**config.mk**
```make
export PLATFORM = asap7
export DESIGN_NAME = pwm_capture_flat
export DESIGN_NICKNAME = d
export VERILOG_FILES = /design/src/rtl/pwm_pkg.sv /design/src/rtl/pwm_capture_if.sv /design/src/rtl/sync_edge_detect.sv /design/src/rtl/pwm_capture.sv /design/src/flat_wrapper.sv
export SDC_FILE = /design/constraint.sdc
export NUM_CORES = 1
export LEC_CHECK = 0
export BUFFER_PORTS_ARGS = -buffer_cell BUFx2_ASAP7_75t_R
export CORE_ASPECT_RATIO = 0.5
export CORE_MARGIN = 2
export CORE_UTILIZATION = 50
export CORNER = BC
export DETAILED_ROUTE_END_ITERATION = 7
export PLACE_DENSITY = 0.79
export SYNTH_ARGS = -nofsm -noshare
export SYNTH_HDL_FRONTEND = slang
export SYNTH_HIERARCHICAL = 1
export SYNTH_MINIMUM_KEEP_SIZE = 0
export SYNTH_SLANG_ARGS = --single-unit
```
**constraint.sdc**
```tcl
# times in ps, capacitances in fF
create_clock -name i_clk -period 330 [get_ports i_clk]
set_clock_uncertainty 15 [all_clocks]
set_input_delay 66 -clock i_clk [delete_from_list [all_inputs] [get_ports i_clk]]
set_output_delay 66 -clock i_clk [all_outputs]
set_load 1 [all_outputs]
```
**src/rtl/pwm_pkg.sv**
```systemverilog
// Constants shared by the PWM generator and the PWM capture block so both
// sides agree on the top/compare encoding.
package pwm_pkg;

    localparam int TOP_W      = 8;
    localparam int CMP_W      = 9;
    localparam int MAX_PERIOD = 256;

    typedef logic [TOP_W-1:0] top_t;
    typedef logic [CMP_W-1:0] cmp_t;

    typedef enum logic [0:0] {
        ST_IDLE    = 1'b0,
        ST_MEASURE = 1'b1
    } cap_state_e;

endpackage

```
**src/rtl/pwm_capture_if.sv**
```systemverilog
// Result bus of the PWM capture block: recovered top/compare pair, strobes
// and the synchronized input level.
interface pwm_capture_if;
    import pwm_pkg::*;

    top_t o_top;
    logic o_top_valid;
    cmp_t o_compare;
    logic o_compare_valid;
    logic o_overflow;
    logic o_level;

    modport master (
        output o_top, o_top_valid, o_compare, o_compare_valid, o_overflow, o_level
    );

    modport slave (
        input o_top, o_top_valid, o_compare, o_compare_valid, o_overflow, o_level
    );

endinterface

```
**src/rtl/sync_edge_detect.sv**
```systemverilog
// Synchronizes an asynchronous level into the i_clk domain and flags its
// rising and falling edges.
module sync_edge_detect #(
    parameter int SYNC_STAGES = 2
) (
    input  logic i_clk,
    input  logic i_rst_n,
    input  logic i_async,
    output logic o_s,
    output logic o_rise,
    output logic o_fall
);

    logic [SYNC_STAGES-1:0] sync_q;
    logic [SYNC_STAGES-1:0] sync_d;
    logic                   prev_q;
    logic                   prev_d;

    // Next state of the synchronizer chain and the previous-level flop.
    always_comb begin
        sync_d = {sync_q[SYNC_STAGES-2:0], i_async};
        prev_d = sync_q[SYNC_STAGES-1];
    end

    // Synchronizer and previous-level registers.
    always_ff @(posedge i_clk) begin
        if (!i_rst_n) begin
            sync_q <= '0;
            prev_q <= 1'b0;
        end else begin
            sync_q <= sync_d;
            prev_q <= prev_d;
        end
    end

    assign o_s    = sync_q[SYNC_STAGES-1];
    assign o_rise = o_s & ~prev_q;
    assign o_fall = ~o_s & prev_q;

endmodule

```
**src/rtl/pwm_capture.sv**
```systemverilog
// Measures an incoming PWM waveform and reports it as the generator's own
// top (period - 1) / compare (high cycles) pair.
module pwm_capture #(
    parameter int SYNC_STAGES = 2,
    parameter int MAX_PERIOD  = pwm_pkg::MAX_PERIOD
) (
    input  logic          i_clk,
    input  logic          i_rst_n,
    input  logic          i_pwm,
    pwm_capture_if.master cap
);
    import pwm_pkg::*;

    localparam cmp_t MAX_CNT   = CMP_W'(MAX_PERIOD);
    localparam cmp_t STUCK_CNT = CMP_W'(MAX_PERIOD - 1);

    logic       s_s;
    logic       rise_s;
    logic       fall_s;
    logic       edge_s;
    logic       stuck_s;

    cap_state_e state_q,    state_d;
    cmp_t       per_cnt_q,  per_cnt_d;
    cmp_t       hi_cnt_q,   hi_cnt_d;
    cmp_t       idle_cnt_q, idle_cnt_d;
    top_t       top_q,      top_d;
    cmp_t       cmp_q,      cmp_d;
    logic       valid_q,    valid_d;
    logic       ovf_q,      ovf_d;

    sync_edge_detect #(
        .SYNC_STAGES (SYNC_STAGES)
    ) u_sync (
        .i_clk   (i_clk),
        .i_rst_n (i_rst_n),
        .i_async (i_pwm),
        .o_s     (s_s),
        .o_rise  (rise_s),
        .o_fall  (fall_s)
    );

    assign edge_s  = rise_s | fall_s;
    assign stuck_s = (idle_cnt_q == STUCK_CNT) && !edge_s;

    // Measurement FSM: a rise closes the running period and opens the next;
    // a static input is reported as 0% / 100% duty and wins over overflow.
    always_comb begin
        state_d    = state_q;
        per_cnt_d  = per_cnt_q;
        hi_cnt_d   = hi_cnt_q;
        idle_cnt_d = edge_s ? 9'd0 : (idle_cnt_q + 9'd1);
        top_d      = top_q;
        cmp_d      = cmp_q;
        valid_d    = 1'b0;
        ovf_d      = 1'b0;
        if (stuck_s) begin
            valid_d    = 1'b1;
            top_d      = 8'hFF;
            cmp_d      = s_s ? MAX_CNT : 9'd0;
            idle_cnt_d = 9'd0;
            state_d    = ST_IDLE;
        end else begin
            case (state_q)
                ST_IDLE: begin
                    if (rise_s) begin
                        per_cnt_d = 9'd1;
                        hi_cnt_d  = 9'd1;
                        state_d   = ST_MEASURE;
                    end else begin
                        state_d   = ST_IDLE;
                    end
                end
                ST_MEASURE: begin
                    if (rise_s) begin
                        valid_d   = 1'b1;
                        top_d     = top_t'(per_cnt_q - 9'd1);
                        cmp_d     = hi_cnt_q;
                        per_cnt_d = 9'd1;
                        hi_cnt_d  = 9'd1;
                    end else if (per_cnt_q == MAX_CNT) begin
                        ovf_d     = 1'b1;
                        state_d   = ST_IDLE;
                    end else begin
                        per_cnt_d = per_cnt_q + 9'd1;
                        hi_cnt_d  = s_s ? (hi_cnt_q + 9'd1) : hi_cnt_q;
                    end
                end
                default: begin
                    state_d = ST_IDLE;
                end
            endcase
        end
    end

    // State, counters and registered outputs.
    always_ff @(posedge i_clk) begin
        if (!i_rst_n) begin
            state_q    <= ST_IDLE;
            per_cnt_q  <= 9'd0;
            hi_cnt_q   <= 9'd0;
            idle_cnt_q <= 9'd0;
            top_q      <= 8'd0;
            cmp_q      <= 9'd0;
            valid_q    <= 1'b0;
            ovf_q      <= 1'b0;
        end else begin
            state_q    <= state_d;
            per_cnt_q  <= per_cnt_d;
            hi_cnt_q   <= hi_cnt_d;
            idle_cnt_q <= idle_cnt_d;
            top_q      <= top_d;
            cmp_q      <= cmp_d;
            valid_q    <= valid_d;
            ovf_q      <= ovf_d;
        end
    end

    assign cap.o_top           = top_q;
    assign cap.o_compare       = cmp_q;
    assign cap.o_top_valid     = valid_q;
    assign cap.o_compare_valid = valid_q;
    assign cap.o_overflow      = ovf_q;
    assign cap.o_level         = s_s;

endmodule

```
**src/flat_wrapper.sv**
```systemverilog
// flat-port wrapper written by rule: the top's interface ports become plain ports
module pwm_capture_flat import pwm_pkg::*;
#(
    parameter int SYNC_STAGES = 2,
    parameter int MAX_PERIOD  = pwm_pkg::MAX_PERIOD
)
  (i_clk, i_rst_n, i_pwm, cap_o_top, cap_o_top_valid, cap_o_compare, cap_o_compare_valid, cap_o_overflow, cap_o_level);
  pwm_capture_if cap_i ();
  input  logic i_clk;
  input  logic i_rst_n;
  input  logic i_pwm;
  output wire logic [$bits(cap_i.o_top)-1:0] cap_o_top;
  output wire logic [$bits(cap_i.o_top_valid)-1:0] cap_o_top_valid;
  output wire logic [$bits(cap_i.o_compare)-1:0] cap_o_compare;
  output wire logic [$bits(cap_i.o_compare_valid)-1:0] cap_o_compare_valid;
  output wire logic [$bits(cap_i.o_overflow)-1:0] cap_o_overflow;
  output wire logic [$bits(cap_i.o_level)-1:0] cap_o_level;
  assign cap_o_top = cap_i.o_top;
  assign cap_o_top_valid = cap_i.o_top_valid;
  assign cap_o_compare = cap_i.o_compare;
  assign cap_o_compare_valid = cap_i.o_compare_valid;
  assign cap_o_overflow = cap_i.o_overflow;
  assign cap_o_level = cap_i.o_level;
  pwm_capture #(.SYNC_STAGES(SYNC_STAGES), .MAX_PERIOD(MAX_PERIOD)) u_core (.i_clk(i_clk), .i_rst_n(i_rst_n), .i_pwm(i_pwm), .cap(cap_i));
endmodule
```
==> flow_summary_export.csv, run 1 <==
group,metric,value,unit
run_status,status,"finished, final reports clean",
clock_tree,clock_sinks,50,
synth,ys_seq_area_frac,0.403,
power_and_ir_drop,irDropWorstVdd,4230,uV
synth,yosysWarningCount,34,
clock_tree,ctsHtreeMaxLevel,2,
global_route,first_global_vias,2283,
clock_tree,cts_buffers,5,
synth,synthMostInstantiatedCell,"DFFHQNx1",
synth,ys_types,30,
clock_tree,ctsLongestPathBuffers,2,
placement,hpwl,453,um
synth,synth_adder_area_share,0,
placement,dpl-instance-area,37.9,um^2
floorplan,start_util,0.534,
synth,synth-simple-area-share,0.290,
job,drv_cap,0,
synth,synth_top_cell_by_area,"DFFHQNx1",
synth,synth_area_leaders,"DFFHQNx1, OR3x1, AND3x1, OA211x2, INVx1",
synth,async_reset_ff_frac,0,
route,routed_wl,648,um
route,ant_nets,0,
critical_path,critPathLaunchType,"flop",
critical_path,critical_path_arrival,277,ps
synth,synth_commonest_cells,"DFFHQNx1, INVx1, OR3x1",
route,wl_per_cell,1.89,um
sta,fin_setup_tns,0,ps
sta,layout_min_cycle_time,255,ps
global_route,busiest_layer,"M2",
synth,synth_top_area_frac,0.403,
clock_tree,root_buffer,"BUFx4",
global_route,grt_pass1_wl,1070,um
route,vias,2543,
sta,slew_headroom,0.702,
finish,stdcell_area,39.1,um^2
placement,port_buffers,23,
sta,rsz0062_at_grt,"no",
route,drt-initial-drc-count,38,
synth,netlist_area,36.1,um^2
route,route.detailed.drc,0,
finish,antenna_cells,0,
global_route,grt_use_m4,0.0115,
clock_tree,postCtsResizedCells,0,
floorplan,core_area,67.7,um^2
global_route,grt_max_degree,26,
synth,synth_comb_area_leader,"simple AND/OR/NAND/NOR gates",
finish,area.growth.synth_to_final,8.07,%
finish,drive_gt1_frac,0.313,
global_route,use_m3,0.0986,
clock_tree,clk_latency,44,ps
floorplan,io_pins,24,
placement,gp_congestion,0.554,
global_route,grt_util_m2,0.115,
global_route,grt_use_total,0.0493,
clock_tree,cts_tree,"built",
sta,hold_violations,0,
synth,synth-xor-area-share,0.0399,
floorplan,die_area,160,um^2
synth,ys_ff_latch,50,
synth,syn_inst,284,
power_and_ir_drop,power_leakage,26.0,nW
finish,fin_nets,302,
floorplan,die_h,10.0,um
critical_path,worstSetupPathType,"reg -> reg",
sta,tightest_slew,95.3,ps
sta,fin_crit_sh,0.773,
critical_path,crit_path_end_kind,"flop",
route,drtPass1Iterations,4,
power_and_ir_drop,power.density,11400,nW/um^2
synth,syn_nets,287,
floorplan,die_w,16.0,um
clock_tree,postCtsSetupRepairBufs,0,
power_and_ir_drop,power.total,0.000446,W
clock_tree,clkTransAtPathRegs,22,ps
sta,max_freq,3.92,GHz
hold_path,min_path_type,"in -> reg",
clock_tree,cts_hold_buf,0,
critical_path,cp_max_fo,25,
route,vias_per_cell,7.44,
floorplan,row_count,21,
finish,fillers,329,
global_route,overflow,0,
sta,setup_viol,0,
sta,report.final.slew_viol_count,0,
synth,ys.flop_type,"DFFHQNx1",
synth,syn_area_per_cell,0.127,um^2
critical_path,critical_path_required,352,ps
synth,synth_compound_area_frac,0.180,
-- power breakdown --
| group | total (W) | switching, W | leakage, nW | internal [W] |
|---|---|---|---|---|
| clock | 0.000169 | 0.0000818 | 1.02 | 0.0000871 |
| sequential | 0.000236 | 0.00000498 | 8.22 | 0.000231 |
| combinational | 0.0000408 | 0.0000200 | 16.7 | 0.0000208 |
| total | 0.000446 | 0.000107 | 26.0 | 0.000339 |
-- area by class of cell --
class	count	area, um^2	area share
clock buffer	7	1.06	0.0272
clock inverter	1	0.117	0.00299
inverter	42	1.88	0.0482
multi-input combinational	176	18.4	0.472
sequential	50	14.6	0.373
tap	42	1.22	0.0314
timing repair buffer	24	1.76	0.0452
-- through the flow --
step | hold WS, ps | instances | util | setup slack [ps]
floorplan | 26.3 | 284 | - | 91.8
global placement | 26.3 | 334 | 0.560 | 82.8
detailed placement | 27.1 | 334 | 0.560 | 77.6
CTS | 17.1 | 342 | 0.577 | 78.6
global route | 16.2 | 342 | 0.577 | 70.9
finish | 17.5 | 342 | 0.577 | 75.0
-- final timing paths --
path / startpoint / end / slack [ps] / depth (start not counted)
setup / recovery: u_core/idle_cnt_q[0] / u_core/per_cnt_q[2] / 75 / 5
hold / removal: i_pwm / u_core/u_sync/sync_q[0] / 17 / 2
setup reg to reg: u_core/idle_cnt_q[0] / u_core/per_cnt_q[2] / 75 / 5
hold reg to reg: u_core/u_sync/sync_q[0] / u_core/u_sync/sync_q[1] / 27 / 2
-- cells in the final DEF, fill, tap and decap left out, types with 5 or more instances in the layout --
cell	n
DFFHQNx1	50
INVx1	41
OR3x1	32
AND3x1	24
BUFx2	23
OA211x2	17
AND2x2	14
NOR2x1	10
OA21x2	10
AO32x1	9
NAND2x1	8
AND4x1	6
XNOR2x2	6
BUFx4	5
OR4x1	5
OAI21x1	5
-- worst max-delay path, cell delays in order (launching register included) --
cell      delay [ps]
DFFHQNx1          51
OR4x1             42
OR5x2             51
NOR2x2            33
OR5x1             31
AND3x1            18
-- routing by layer --
layer	routed length (um)	up-vias	part of all wire
M4	53	19	0.082
M3	318	171	0.49
M6	0	0	0
M2	262	1338	0.40
M7	0	-	0
M5	14	0	0.022
M1	-	1015	-
-- registers in the layout (all words and copies together), names as in the netlist --
signal,cells
u_core/cap.o_compare,9
u_core/u_sync/prev_q,1
u_core/hi_cnt_q,9
u_core/u_sync/sync_q,2
u_core/cap.o_top,8
u_core/cap.o_overflow,1
u_core/state_q,1
u_core/per_cnt_q,9
u_core/idle_cnt_q,9
u_core/cap.o_compare_valid,1
-- kinds of logic (layout without fill, tap and decap cells) --
logic type | Yosys count | count (layout)
compound gates | 54 | 54
buf+inv | 58 | 74
xor+xnor | 9 | 9
flops | 50 | 50
simple gates | 113 | 113
(Power assumes the default switching activity.)
==> run 2: changes to the inputs <==
--- a/config.mk
+++ b/config.mk
@@ -11,7 +11,7 @@
 export CORE_UTILIZATION = 50
 export CORNER = BC
 export DETAILED_ROUTE_END_ITERATION = 7
-export PLACE_DENSITY = 0.79
+export PLACE_DENSITY = 0.81
 export SYNTH_ARGS = -nofsm -noshare
 export SYNTH_HDL_FRONTEND = slang
 export SYNTH_HIERARCHICAL = 1
==> constraint.sdc (replaced) <==
# times in ps, capacitances in fF
create_clock -name i_clk -period 210 [get_ports i_clk]
set_clock_uncertainty 15 [all_clocks]
set_input_delay 42 -clock i_clk [delete_from_list [all_inputs] [get_ports i_clk]]
set_output_delay 42 -clock i_clk [all_outputs]
set_load 1 [all_outputs]
==> flow_summary_export.csv, run 2 (synthesis gave the netlist of run 1 again) <==
group,metric,value,unit
critical_path,reg2reg_slack,0.3,ps
route,wl_m4,55,um
route,vias_per_cell,7.36,
run_status,status,"finished, final reports clean",
sta,report.final.slew_viol_count,0,
clock_tree,clk_latency,44,ps
floorplan,start_util,0.534,
sta,rsz0062_at_grt,"yes",
global_route,grt_pass1_wl,1140,um
critical_path,r2r-start,"u_core/idle_cnt_q[2]",
power_and_ir_drop,power_leakage,31.2,nW
route,wl_m3,358,um
power_and_ir_drop,power.density,15700,nW/um^2
route,ant_nets,0,
placement,gp_congestion,0.559,
sta,layout_min_cycle_time,210,ps
clock_tree,clkTransAtPathRegs,22,ps
critical_path,crit_path_start,"u_core/idle_cnt_q[2]",
critical_path,crit_path_end_kind,"flop",
critical_path,critical_path_arrival,227,ps
sta,max_freq,4.77,GHz
critical_path,endpoint,"u_core/per_cnt_q[7]",
critical_path,cp_num_buf_inv,0,
sta,fin_crit_sh,0.999,
clock_tree,ctsLongestPathBuffers,2,
floorplan,row_count,21,
critical_path,cp_max_fo,10,
clock_tree,cts_buffers,5,
floorplan,core_area,67.7,um^2
placement,pre_cts_ws,-12.1,ps
route,drtPass1Iterations,4,
global_route,grt_max_degree,22,
finish,register_area,14.6,um^2
finish,mostFrequentLayoutCells,"DFFHQNx1, INVx1, BUFx3",
placement,dpl-instance-area,41.0,um^2
finish,antenna_cells,0,
floorplan,die_h,10.0,um
global_route,first_global_vias,2528,
sta,fin_setup_tns,0,ps
critical_path,r2r_end,"u_core/per_cnt_q[7]",
critical_path,critical_path_required,227,ps
critical_path,critPathLaunchType,"flop",
critical_path,max_stage_delay,44,ps
critical_path,worst-r2r-cell-count,5,
route,wl_per_cell,1.86,um
finish,fillers,338,
clock_tree,cts_tree,"built",
critical_path,worst_path_max_delay_cell,"OR5x2",
critical_path,critical_path.top_delay_family,"simple AND/OR/NAND/NOR gates",
clock_tree,clock_sinks,50,
critical_path,cp_num_cells,5,
global_route,overflow,0,
finish,multiInputGateArea,18.8,um^2
route,route.detailed.drc,0,
sta,slew_headroom,0.802,
critical_path,crit_chain,"OR4x1, OR5x2, OR2x6, OA211x2, AOI211x1",
sta,tightest_slew,63.4,ps
route,drt-initial-drc-count,73,
finish,stdcell_area,42.6,um^2
route,routed_wl,705,um
route,vias,2795,
hold_path,min_path_type,"in -> reg",
power_and_ir_drop,irDropWorstVdd,5010,uV
floorplan,die_area,160,um^2
placement,port_buffers,23,
sta,setup_ws,0.255,ps
route,wl_m2,271,um
floorplan,io_pins,24,
clock_tree,root_buffer,"BUFx4",
floorplan,die_w,16.0,um
finish,final_common_cell,"DFFHQNx1",
job,drv_cap,0,
sta,holdWs,9.21,ps
hold_path,min_delay_path_depth,3,
sta,setup_viol,0,
finish,fin_nets,340,
global_route,grt_use_total,0.0525,
placement,hpwl,519,um
sta,hold_violations,0,
clock_tree,ctsHtreeMaxLevel,2,
finish,drive_gt1_frac,0.399,
critical_path,worstSetupPathType,"reg -> reg",
finish,area.growth.synth_to_final,18.0,%
run 2: cell count changes in the layout (fill, tap and decap cells not counted), sizes merged:
cell and change:
BUF +38, NOR2 +1, INV -1
run 2: worst reg2reg max path, delay by kind of cell (launching register included):
kind	cells	stage delay [ps]
flip-flops	1	41
AND/OR/NAND/NOR	3	103
AO/OA/AOI/OAI	2	40
run 2: layer usage:
metal,track usage,part of all wire,vias to the layer above
M1,-,-,1092
M2,0.111,0.38,1481
M3,0.113,0.51,192
M4,0.0130,0.078,30
M5,0.0164,0.030,0
M6,0,0,0
M7,0,0,-
run 2: final cells by class:
class                           instances  area share
Clock buffer                            8      0.0219
Inverter                               42      0.0441
Multi-Input combinational cell        177       0.441
Sequential cell                        50       0.342
Tap cell                               42      0.0287
Timing Repair Buffer                   61       0.122
run 2: per-stage QoR:
step,power (W),cells,util
2_1_floorplan,0.000444,284,-
3_3_place_gp,0.000459,366,0.605
3_5_place_dp,0.000460,366,0.605
4_1_cts,0.000669,375,0.622
5_1_grt,0.000684,380,0.630
6_report,0.000670,380,0.630
run 2: worst min-delay path by stage:
stage	from	end	slack [ps]
floorplan	u_core/u_sync/sync_q[0]	u_core/u_sync/sync_q[1]	26
global placement	u_core/u_sync/sync_q[0]	u_core/u_sync/sync_q[1]	26
detailed placement	u_core/u_sync/sync_q[0]	u_core/u_sync/sync_q[1]	27
CTS	i_pwm	u_core/u_sync/sync_q[0]	7
global route	i_pwm	u_core/u_sync/sync_q[0]	7
finish	i_pwm	u_core/u_sync/sync_q[0]	9
run 2: what timing repair did:
| action | in CTS | in global routing |
|---|---|---|
| pin swaps | 2 | 0 |
| gates cloned | 0 | 2 |
| hold endpoints to repair | 1 | 0 |
| hold buffers | 1 | 0 |
| gates resized for setup | 2 | 2 |
| endpoints found under the setup margin | 27 | 22 |
| setup buffers | 0 | 3 |
run 2: power by group:
part           total (W)  internal [W]  switching (W)
combinational  0.0000813     0.0000416      0.0000397
sequential      0.000367      0.000364     0.00000300
clock           0.000222      0.000107       0.000115
